===== src/rtl/dma_ctrl.sv =====
// Page DMA controller: a CPU write to DMA_REG copies 256 bytes to DEST_ADDR.
// Optional completion pulse on dma_done when DMA_DONE_PULSE_EN is defined.
module dma_ctrl #(
  parameter logic [15:0] DMA_REG   = 16'h4014,
  parameter logic [15:0] DEST_ADDR = 16'h2004
) (
  input  logic        clk,
  input  logic        resetn,
  input  logic [15:0] cpu_address,
  input  logic [7:0]  cpu_wr_data,
  input  logic        cpu_wr_enable,
  output logic [7:0]  cpu_rd_data,
  output logic        cpu_rdy,
  output logic [15:0] mem_address,
  output logic [7:0]  mem_wr_data,
  output logic        mem_wr_enable,
  input  logic [7:0]  mem_rd_data,
  output logic        dma_busy,
  output logic        dma_done
);

  typedef enum logic [1:0] {
    S_IDLE,
    S_ALIGN,
    S_READ,
    S_WRITE
  } state_t;

  state_t     r_state;
  logic [7:0] r_idx;
  logic [7:0] r_page;
  logic [7:0] r_data_q;
  logic       w_trig;

  assign w_trig = resetn & (r_state == S_IDLE) &
                  cpu_wr_enable & (cpu_address == DMA_REG);

  assign cpu_rd_data = mem_rd_data;
  assign cpu_rdy     = (r_state == S_IDLE);
  assign dma_busy    = ~cpu_rdy;

  // Memory bus mux: CPU pass-through in IDLE, DMA-driven otherwise
  always_comb begin
    mem_address   = cpu_address;
    mem_wr_data   = cpu_wr_data;
    mem_wr_enable = cpu_wr_enable & ~w_trig;
    unique case (r_state)
      S_IDLE: ;
      S_ALIGN: begin
        mem_address   = 16'h0000;
        mem_wr_data   = 8'h00;
        mem_wr_enable = 1'b0;
      end
      S_READ: begin
        mem_address   = {r_page, r_idx};
        mem_wr_data   = 8'h00;
        mem_wr_enable = 1'b0;
      end
      S_WRITE: begin
        mem_address   = DEST_ADDR;
        mem_wr_data   = r_data_q;
        mem_wr_enable = 1'b1;
      end
      default: ;
    endcase
  end

  // Transfer sequencer: ALIGN once, then READ/WRITE pairs for idx 0..255
  always_ff @(posedge clk or negedge resetn) begin
    if (!resetn) begin
      r_state  <= S_IDLE;
      r_idx    <= 8'h00;
      r_page   <= 8'h00;
      r_data_q <= 8'h00;
    end else begin
      unique case (r_state)
        S_IDLE: begin
          if (w_trig) begin
            r_page  <= cpu_wr_data;
            r_idx   <= 8'h00;
            r_state <= S_ALIGN;
          end
        end
        S_ALIGN: r_state <= S_READ;
        S_READ: begin
          r_data_q <= mem_rd_data;
          r_state  <= S_WRITE;
        end
        S_WRITE: begin
          if (r_idx != 8'hFF) begin
            r_idx   <= r_idx + 8'h01;
            r_state <= S_READ;
          end else begin
            r_state <= S_IDLE;
          end
        end
        default: r_state <= S_IDLE;
      endcase
    end
  end

`ifdef DMA_DONE_PULSE_EN
  logic r_done;

  // One-cycle pulse in the first IDLE cycle after the final write
  always_ff @(posedge clk or negedge resetn) begin
    if (!resetn) begin
      r_done <= 1'b0;
    end else begin
      r_done <= (r_state == S_WRITE) && (r_idx == 8'hFF);
    end
  end

  assign dma_done = r_done;
`else
  assign dma_done = 1'b0;
`endif

endmodule


===== config.mk =====
export PLATFORM = ihp-sg13g2
export DESIGN_NAME = dma_ctrl
export DESIGN_NICKNAME = d
export VERILOG_FILES = /design/src/rtl/dma_ctrl.sv
export SDC_FILE = /design/constraint.sdc
export NUM_CORES = 1
export LEC_CHECK = 0
export BUFFER_PORTS_ARGS = -buffer_cell sg13g2_buf_2
export CAP_MARGIN = 40
export CORE_ASPECT_RATIO = 2
export CORE_MARGIN = 24
export CORE_UTILIZATION = 35
export CTS_BUF_LIST = sg13g2_buf_2 sg13g2_buf_4 sg13g2_buf_8
export CTS_CLUSTER_DIAMETER = 30
export DETAILED_ROUTE_END_ITERATION = 10
export GPL_TIMING_DRIVEN = 0
export PLACE_DENSITY = 0.68
export SYNTH_ARGS = -nofsm -noshare
export SYNTH_HDL_FRONTEND = slang
export SYNTH_SLANG_ARGS = --single-unit

===== constraint.sdc =====
create_clock -name clk -period 1.1 [get_ports clk]
set_input_delay 0.165 -clock clk [delete_from_list [all_inputs] [get_ports clk]]
set_output_delay 0.165 -clock clk [all_outputs]
set_load 0.05 [all_outputs]

==> flow_summary.json, run 1 <==
{
  "fin_ws_ns": -0.210,
  "cpMaxStageDelayCell": "dfrbpq_2",
  "die-area_mm2": 0.0197,
  "numPortBuffers": 69,
  "fmax_ghz": 0.764,
  "synthSimpleGateAreaFrac_pct": 20.2,
  "combPwrFrac_pct": 7.9,
  "cts.path.max_buffers": 2,
  "drv_fanout": 0,
  "pwr-share-clk_pct": 21.8,
  "slew_violations": 0,
  "tap_cells": 0,
  "synth_comb_area_leader": "simple AND/OR/NAND/NOR gates",
  "cts_sinks": 26,
  "switchingPower_mw": 0.294,
  "yosysSeqAreaShare_pct": 44.4,
  "wl_metal2_mm": 5.38,
  "p_sw_share_pct": 16.5,
  "cts.clk_slew.worst_paths_ns": 0.05,
  "skew_ns": 0.00861,
  "yosys.area.top_type_share_pct": 44.4,
  "period_needed_ns": 1.31,
  "ir_worst_vdd_mv": 4.38,
  "worst-path-buf-inv": 2,
  "start_kind": "flip-flop",
  "drt-wirelength-per-cell_um": 29.9,
  "seqPwrFrac_pct": 70.3,
  "avgSynthCellArea_um2": 15.1,
  "ant_nets": 0,
  "max_slew.worst_pin.slew_ns": 0.238,
  "routed_wl_mm": 8.74,
  "crit_required_ns": 0.94,
  "placedInstanceArea_mm2": 0.00365,
  "gp_congestion": 0.538,
  "nets": 327,
  "clock_latency_ns": 0.20,
  "fin_crit_sh_pct": 119,
  "dp_hpwl_mm": 6.50,
  "instances_no_fill": 292,
  "die_y_um": 176,
  "track_usage_pct": 6.04,
  "synth_top_area_cell": "dfrbpq_1",
  "worst_path_dominant_cell_family": "simple AND/OR/NAND/NOR gates",
  "io_pins": 71,
  "path_max_fanout": 3,
  "synthFlopType": "dfrbpq_1",
  "p_leak_nw": 256,
  "netlist_area_mm2": 0.00287,
  "status": "complete, but fails checks",
  "drtIter0Drc": 138,
  "grt_overflow": 0,
  "placedCellCount": 272,
  "final_area_mm2": 0.00474,
  "synth_cell_types": 28,
  "drive_gt1_share_pct": 50.0,
  "drc": 0,
  "crit_type": "flip-flop to primary output",
  "metal3_length_mm": 3.03,
  "rows": 33,
  "syn_inst": 190,
  "area_delta_synth_final_pct": 65.4,
  "cpPeakStageDelay_ns": 0.20,
  "synth_xor_area_share_pct": 1.52,
  "n_fill_cell": 407,
  "grt_max_degree": 9,
  "first_global_vias": 1672,
  "slew_headroom_pct": 90.5,
  "endpoint_kind": "primary output",
  "synth-seq-cells": 26,
  "violations": "negative setup slack",
  "synth.most_common_cell": "nand2_1",
  "synthTopCellsByCount": "nand2_1 (40), dfrbpq_1 (26), a21oi_1 (18), buf_1 (18), o21ai_1 (16)",
  "core-area_mm2": 0.00796,
  "via_per_inst": 5.86,
  "top_layer_used": "Metal5",
  "synth.area.mux_share_pct": 10.2,
  "antenna_cells": 0,
  "setup_viol": 32,
  "drt-pass1-iter-count": 4,
  "arrival_ns": 1.14,
  "synth.area.top_cells": "dfrbpq_1 (44%), nand2_1 (10%), mux2_1 (8.9%)",
  "path_cells": "nor2_2 > nand4_1 > nor4_2 > buf_8 > o21ai_1 > buf_4",
  "power.internal_mw": 1.49,
  "max_cap_viol_count": 0,
  "power.density_mw_per_mm2": 375,
  "cts_tree": "built",
  "synth_compound_area_share_pct": 14.7,
  "synth_fp_nets": 225,
  "ys_warn_count": 1,
  "grt_pass1_wl_mm": 12.5,
  "cts_made_buffers": 5,
  "wl_metal4_um": 322,
  "cts-root-buf": "buf_4",
  "num_vias": 1710,
  "hold_violations": 0,
  "min_path_type": "input port to asynchronous set/reset pin",
  "rsz0062_at_grt": "true",
  "antenna_found_initial": 0,
  "fp.dieW_um": 112,
  "htree_levels": 2,
  "start_util_pct": 36.0
}
==> cell type report <==
| cell class | count | area, um^2 | area share [%] |
|---|---|---|---|
| plain buffers | 19 | 328 | 6.92 |
| multi-input cells | 128 | 1480 | 31.1 |
| inverters | 15 | 102 | 2.14 |
| tie cells | 1 | 7.26 | 0.153 |
| clock inverters | 2 | 10.9 | 0.229 |
| repair buffers | 96 | 1470 | 31.0 |
| clock buffers | 5 | 72.6 | 1.53 |
| flip-flops and latches | 26 | 1280 | 26.9 |
==> power groups by stage <==
stage / combinational [mW] / clock (mW) / sequential (mW)
after floorplan: 0.0472 / 0 / 1.27
after global placement: 0.120 / 0 / 1.27
after detailed placement: 0.125 / 0 / 1.27
after CTS: 0.133 / 0.395 / 1.25
after global routing: 0.150 / 0.438 / 1.25
final: 0.141 / 0.388 / 1.25
==> registers in the layout, indices dropped and copies added (netlist names) <==
name,flops
r_idx,8
r_page,8
r_data_q,8
r_state,2
==> routing by layer <==
layer / vias to the layer above / track usage, %
Metal5: - / 0
Metal4: 2 / 0.0241
Metal3: 53 / 7.15
Metal2: 794 / 18.3
Metal1: 861 / -
==> logic make-up after synthesis <==
family,after synthesis
AOI/OAI and AO/OA,44
and+or+nand+nor,65
xor gates and xnor gates,3
other,1
muxes,16
DFF,26
buffers and inverters,35
==> what timing repair did <==
| item | CTS | global route |
|---|---|---|
| setup endpoints to repair | 52 | 52 |
| pin swaps | 7 | 24 |
| gates resized for setup | 96 | 44 |
| setup buffers | 22 | 4 |
| hold buffers | 0 | 0 |
==> placed cells by master, fill, tap and decap left out, drive strengths merged <==
master,synthesis,routed
buf,20,120
nand2,40,40
dfrbpq,26,26
a21oi,18,18
inv,15,17
o21ai,16,16
mux2,16,16
a22oi,8,8
nand4,5,5
nor2,5,5
and3,3,3
nor4,3,3
or4,2,2
a21o,2,2
nand3,2,2
xnor2,2,2
or2,2,2
and2,1,1
xor2,1,1
nand2b,1,1
or3,1,1
tielo,1,1
==> per-stage QoR <==
step / hold WS, ns / setup slack [ns] / total power [mW] / util, % / setup TNS (ns)
after floorplan: 0.262 / -0.138 / 1.31 / - / -0.158
final: 0.143 / -0.210 / 1.78 / 59.6 / -2.73
after CTS: 0.150 / -0.298 / 1.78 / 55.8 / -6.66
after global routing: 0.123 / -0.286 / 1.84 / 59.6 / -5.29
after detailed placement: 0.312 / -1.03 / 1.39 / 45.8 / -18.46
after global placement: 0.309 / -0.404 / 1.39 / 44.6 / -6.31
==> path summary, 6_finish.rpt <==
| path | start | to | slack, ns | cells after the start |
|---|---|---|---|---|
| hold reg to reg | r_data_q[6] | r_data_q[6] | 0.32 | 1 |
| min in group clk | mem_rd_data[5] | r_data_q[5] | 0.16 | 2 |
| setup reg to reg | r_state[0] | r_page[6] | -0.15 | 6 |
| hold / removal | resetn | r_idx[3] | 0.14 | 1 |
| max in group asynchronous | resetn | r_data_q[2] | 0.58 | 3 |
| setup / recovery | r_state[0] | mem_wr_enable | -0.21 | 6 |
Note: power is estimated with default switching activity, not from simulation.
==> run 2: changes to the inputs <==
--- a/config.mk
+++ b/config.mk
@@ -7,14 +7,13 @@
 export LEC_CHECK = 0
 export BUFFER_PORTS_ARGS = -buffer_cell sg13g2_buf_2
 export CAP_MARGIN = 40
-export CORE_ASPECT_RATIO = 2
 export CORE_MARGIN = 24
-export CORE_UTILIZATION = 35
+export CORE_UTILIZATION = 46
 export CTS_BUF_LIST = sg13g2_buf_2 sg13g2_buf_4 sg13g2_buf_8
 export CTS_CLUSTER_DIAMETER = 30
 export DETAILED_ROUTE_END_ITERATION = 10
 export GPL_TIMING_DRIVEN = 0
-export PLACE_DENSITY = 0.68
+export PLACE_DENSITY = 0.85
 export SYNTH_ARGS = -nofsm -noshare
 export SYNTH_HDL_FRONTEND = slang
 export SYNTH_SLANG_ARGS = --single-unit
==> run 2 against run 1 <==
The run still ends with negative setup slack unresolved. Worst setup slack got worse by 0.14 ns. Via count is 20% higher. Register-to-register slack worse by 0.12 ns. Die area down 18%. Total power up 0.85%. Core utilization is 27 points higher. Count of clock-buffer cells in the layout did not move. Clock power up 4%.
==> flow_summary.json, run 2 (synthesis gave the netlist of run 1 again) <==
{
  "cts_made_buffers": 5,
  "cp_common_cell": "nor4_2",
  "skew_ns": 0.00471,
  "antenna_found_initial": 0,
  "endpoint_kind": "primary output",
  "arrival_ns": 1.28,
  "wl_metal2_mm": 6.04,
  "worstHoldStart": "mem_rd_data[6]",
  "rsz0062_at_grt": "true",
  "fin_ws_ns": -0.346,
  "ant_nets": 0,
  "final_cell_mix": "buf_2 (46), buf_8 (39), buf_1 (27)",
  "drc": 0,
  "die-area_mm2": 0.0161,
  "hold_depth": 2,
  "gp_congestion": 0.569,
  "numPortBuffers": 69,
  "wl_metal4_mm": 1.25,
  "area_delta_synth_final_pct": 78.8,
  "cts_sinks": 26,
  "fp.dieW_um": 127,
  "crit_type": "input port to primary output",
  "start_util_pct": 48.2,
  "via_per_inst": 6.70,
  "die_y_um": 127,
  "rr_endpoint": "r_page[5]",
  "min_path_type": "input port to flip-flop",
  "tns_ns": -7.08,
  "drt-wirelength-per-cell_um": 39.0,
  "slew_violations": 0,
  "path_cells": "buf_2 > nor4_2 > nand4_1 > nor4_2 > buf_8 > o21ai_1 > buf_4",
  "max_cap_viol_count": 0,
  "metal3_length_mm": 4.65,
  "grt_overflow": 0,
  "hold_violations": 0,
  "worst-path-buf-inv": 3,
  "rr_startpoint": "r_state[1]",
  "violations": "negative setup slack",
  "max_slew.worst_pin.slew_ns": 0.258,
  "nets": 341,
  "cpPeakStageDelay_ns": 0.25,
  "setup_viol": 37,
  "antenna_cells": 0,
  "worst_path_dominant_cell_family": "simple AND/OR/NAND/NOR gates",
  "grt_max_degree": 9,
  "reg2reg_slack_ns": -0.27,
  "status": "complete, but fails checks",
  "htree_levels": 2,
  "grt_pass1_wl_mm": 14.4,
  "final_area_mm2": 0.00513,
  "num_vias": 2050,
  "drv_fanout": 0,
  "drtIter0Drc": 207,
  "clock_latency_ns": 0.20,
  "n_fill_cell": 158,
  "io_pins": 71,
  "path_max_fanout": 2,
  "cts.clk_slew.worst_paths_ns": 0.05,
  "worstRegToRegCells": 9,
  "cts.path.max_buffers": 2,
  "crit_required_ns": 0.94,
  "start_kind": "input port",
  "first_global_vias": 1928,
  "fmax_ghz": 0.692,
  "rows": 20,
  "tap_cells": 0,
  "power.density_mw_per_mm2": 350,
  "drive_gt1_share_pct": 52.0,
  "core-area_mm2": 0.00595,
  "cpMaxStageDelayCell": "nor4_2",
  "track_usage_pct": 8.16,
  "placedInstanceArea_mm2": 0.00365,
  "holdBufCountCts": 0,
  "final_common_cell": "buf_2",
  "ir_worst_vdd_mv": 5.35,
  "holdPathEnd": "r_data_q[6]",
  "dp_hpwl_mm": 6.11,
  "period_needed_ns": 1.45,
  "cts-root-buf": "buf_4",
  "routed_wl_mm": 11.9,
  "cts_tree": "built",
  "fin_crit_sh_pct": 131,
  "largestRegisters": "r_data_q (8), r_idx (8), r_page (8)",
  "drt-pass1-iter-count": 4,
  "p_leak_nw": 129,
  "slew_headroom_pct": 89.7
}
[run 2: what timing repair did]
action / CTS / global route
endpoints found under the setup margin: 52 / 49
setup buffers: 24 / 15
pin swaps: 27 / 15
resized for setup: 133 / 32
[run 2: area by class of cell]
class	count	area, um^2	area share, %
clock inverters	2	10.9	0.212
plain buffers	17	279	5.45
repair buffers	112	1870	36.5
multi-input cells	128	1490	29.1
flip-flops and latches	26	1280	24.9
inverters	15	120	2.33
clock buffers	5	72.6	1.41
tie cells	1	7.26	0.141
[run 2: stage by stage]
| stage | hold slack, ns | worst slack (ns) | util (%) | power (mW) | instances |
|---|---|---|---|---|---|
| 2_1_floorplan | 0.262 | -0.138 | - | 1.31 | 190 |
| 3_3_place_gp | 0.309 | -0.422 | 59.7 | 1.39 | 259 |
| 3_5_place_dp | 0.310 | -0.634 | 61.3 | 1.39 | 272 |
| 4_1_cts | 0.162 | -0.184 | 81.1 | 1.76 | 300 |
| 5_1_grt | 0.146 | -0.401 | 86.2 | 1.83 | 306 |
| 6_report | 0.156 | -0.346 | 86.2 | 1.80 | 306 |
[run 2: layer usage]
layer	vias up	share of wire [%]	GRT usage (%)
Metal5	-	0	0
Metal3	178	39	11.4
Metal2	980	51	22.3
Metal4	2	10	0.351
Metal1	890	-	-
[run 2: worst max-delay path by stage]
| stage | startpoint | slack [ns] | end | cells past startpoint |
|---|---|---|---|---|
| 2_1_floorplan | cpu_address[12] | -0.14 | mem_wr_enable | 5 |
| 3_3_place_gp | resetn | -0.42 | mem_wr_enable | 6 |
| 3_5_place_dp | resetn | -0.63 | r_page[6] | 8 |
| 4_1_cts | r_state[1] | -0.18 | mem_wr_enable | 6 |
| 5_1_grt | r_state[0] | -0.40 | mem_wr_enable | 6 |
| 6_report | cpu_address[12] | -0.35 | mem_wr_enable | 7 |
[run 2: where the power goes]
group          internal [mW]  switching (mW)
Clock                  0.174           0.231
Combinational         0.0569          0.0821
Sequential              1.25         0.00592
[run 2: worst reg2reg max path: cells and delay by family (launching register included)]
family	cells	stage delay [ns]
AND/OR/NAND/NOR	3	0.46
buffers and inverters	5	0.45
flip-flops	1	0.20
multiplexers	1	0.16
==> run 3: changes to the inputs <==
--- a/config.mk
+++ b/config.mk
@@ -9,7 +9,7 @@
 export CAP_MARGIN = 40
 export CORE_MARGIN = 24
 export CORE_UTILIZATION = 46
-export CTS_BUF_LIST = sg13g2_buf_2 sg13g2_buf_4 sg13g2_buf_8
+export CTS_BUF_LIST = sg13g2_buf_8
 export CTS_CLUSTER_DIAMETER = 30
 export DETAILED_ROUTE_END_ITERATION = 10
 export GPL_TIMING_DRIVEN = 0
==> run 3 against run 2 <==
The flow still finishes with violations (negative setup slack). Final cell count decreased by 4.9%. Core utilization down 11 points. Non-clock buffer count down 15. Die area stayed put. Total power grew 9.5%. Global-route usage decreased by 0.95 points. Worst setup slack gained 0.19 ns. Combinational power is essentially flat. Sequential power hardly changed.
==> flow_summary.json, run 3 (synthesis gave the netlist of run 1 again) <==
{
  "cts.path.max_buffers": 2,
  "drt-pass1-iter-count": 4,
  "fp.dieW_um": 127,
  "pre_cts_ws_ns": -0.634,
  "top_usage_layer": "Metal2",
  "nets": 326,
  "max_slew.worst_pin.slew_ns": 0.248,
  "first_global_vias": 1760,
  "crit_required_ns": 0.94,
  "use_metal4_pct": 0.175,
  "clock_latency_ns": 0.14,
  "drt-wirelength-per-cell_um": 30.4,
  "combPwrFrac_pct": 6.9,
  "largestRegisters": "r_data_q (8), r_idx (8), r_page (8)",
  "multi_input_area_mm2": 0.00141,
  "gp_congestion": 0.569,
  "p_sw_share_pct": 15.8,
  "seqPwrFrac_pct": 64.0,
  "worstHoldStart": "mem_rd_data[6]",
  "track_usage_pct": 7.21,
  "grt_use_metal3_pct": 10.2,
  "numPortBuffers": 69,
  "cts_tree": "built",
  "power.density_mw_per_mm2": 440,
  "slew_violations": 0,
  "drive_gt1_share_pct": 44.3,
  "n_fill_cell": 250,
  "antenna_cells": 0,
  "hold_violations": 0,
  "drc": 0,
  "num_vias": 1768,
  "status": "complete, but fails checks",
  "fmax_ghz": 0.797,
  "ir_worst_vdd_mv": 6.83,
  "setup_viol": 28,
  "cts_made_buffers": 5,
  "fin_ws_ns": -0.155,
  "violations": "negative setup slack",
  "grt_pass1_wl_mm": 12.6,
  "drv_fanout": 0,
  "via_per_inst": 6.08,
  "wl_metal4_um": 448,
  "metal3_length_mm": 3.58,
  "instances_no_fill": 291,
  "cpMaxStageDelayCell": "nor4_2",
  "path_cells": "buf_8 > nor4_2 > nand4_1 > nor4_2 > buf_8 > o21ai_1 > buf_4",
  "tap_cells": 0,
  "grt_max_degree": 9,
  "antenna_found_initial": 0,
  "grt_overflow": 0,
  "final_cell_mix": "buf_2 (52), nand2_1 (37), buf_8 (36)",
  "rows": 20,
  "io_pins": 71,
  "ant_nets": 0,
  "cts.clk_slew.worst_paths_ns": 0.03,
  "cts_sinks": 26,
  "placedCellCount": 272,
  "power.internal_mw": 1.66,
  "pwr-share-clk_pct": 29.1,
  "drtIter0Drc": 93,
  "dp_hpwl_mm": 6.11,
  "p_leak_nw": 142,
  "path_max_fanout": 2,
  "min_path_type": "input port to flip-flop",
  "endpoint_kind": "primary output",
  "skew_ns": 0.00219,
  "cpPeakStageDelay_ns": 0.22,
  "cts-root-buf": "buf_8",
  "area_delta_synth_final_pct": 55.8,
  "fin_crit_sh_pct": 114,
  "tns_ns": -2.03,
  "switchingPower_mw": 0.311,
  "die-area_mm2": 0.0161,
  "seq_area_mm2": 0.00128,
  "rsz0062_at_grt": "true",
  "htree_levels": 2,
  "routed_wl_mm": 8.85,
  "core-area_mm2": 0.00595,
  "metal2_usage_pct": 19.6,
  "max_cap_viol_count": 0,
  "slew_headroom_pct": 90.1,
  "period_needed_ns": 1.25,
  "final_common_cell": "buf_2",
  "arrival_ns": 1.09,
  "crit_type": "input port to primary output",
  "start_util_pct": 48.2,
  "startpoint": "cpu_address[12]",
  "start_kind": "input port",
  "die_y_um": 127,
  "rr_startpoint": "r_state[0]",
  "wl_metal2_mm": 4.82
}
==> run 3: cell types whose count changed in the layout (fill, tap and decap cells not counted), moves of 2 or more <==
cell / before / now
a21oi_1: 4 / 8
a21oi_2: 14 / 10
buf_1: 27 / 23
buf_16: 12 / 2
buf_2: 46 / 52
buf_4: 10 / 6
buf_8: 39 / 36
inv_1: 11 / 9
inv_2: 5 / 7
nand2_1: 20 / 37
nand2_2: 20 / 3
==> run 3: worst paths after layout <==
kind,end,slack [ns],depth (start not counted)
setup / recovery,mem_wr_enable,-0.15,7
hold / removal,r_data_q[6],0.22,2
setup reg to reg,r_page[6],-0.10,8
hold reg to reg,r_data_q[5],0.32,1
max in group asynchronous,r_page[7],0.46,3
min in group asynchronous,r_idx[6],0.27,1
==> run 3: cell type report <==
class	count	share of cell area, %
plain buffers	19	4.83
multi-input cells	128	31.5
clock buffers	5	2.64
inverters	15	2.23
tie cells	1	0.162
repair buffers	95	29.8
flip-flops and latches	26	28.6
clock inverters	2	0.244
==> run 3: per-stage QoR <==
stage | instance area, um^2 | util (%) | total power [mW] | hold WS, ns
6_report | 4470 | 75.1 | 1.97 | 0.217
5_1_grt | 4470 | 75.1 | 2.01 | 0.211
4_1_cts | 4250 | 71.3 | 1.96 | 0.214
3_5_place_dp | 3650 | 61.3 | 1.39 | 0.310
3_3_place_gp | 3550 | 59.7 | 1.39 | 0.309
2_1_floorplan | 2920 | - | 1.31 | 0.262
==> run 3: worst max-delay path, delay by kind of cell <==
kind | cells | cell delay, ns
buffers and inverters | 3 | 0.31
AND/OR/NAND/NOR | 3 | 0.55
AO/OA/AOI/OAI | 1 | 0.06
==> run 3: per-layer routing <==
| metal | vias to the layer above | share of wire, % |
|---|---|---|
| Metal1 | 865 | - |
| Metal2 | 838 | 54 |
| Metal3 | 65 | 40 |
| Metal4 | 0 | 5.1 |
| Metal5 | - | 0 |
==> run 3: power groups by stage <==
stage	Clock (mW)	Sequential, mW	Combinational [mW]
floorplan	0	1.27	0.0472
global placement	0	1.27	0.118
detailed placement	0	1.27	0.124
CTS	0.574	1.26	0.127
global route	0.610	1.26	0.145
finish	0.573	1.26	0.136
==> run 3: what timing repair did <==
| action | in CTS | in global routing |
|---|---|---|
| setup buffers | 9 | 6 |
| gates resized for setup | 72 | 22 |
| endpoints found under the setup margin | 52 | 38 |
| hold buffers | 0 | 0 |
| pin swaps | 10 | 16 |
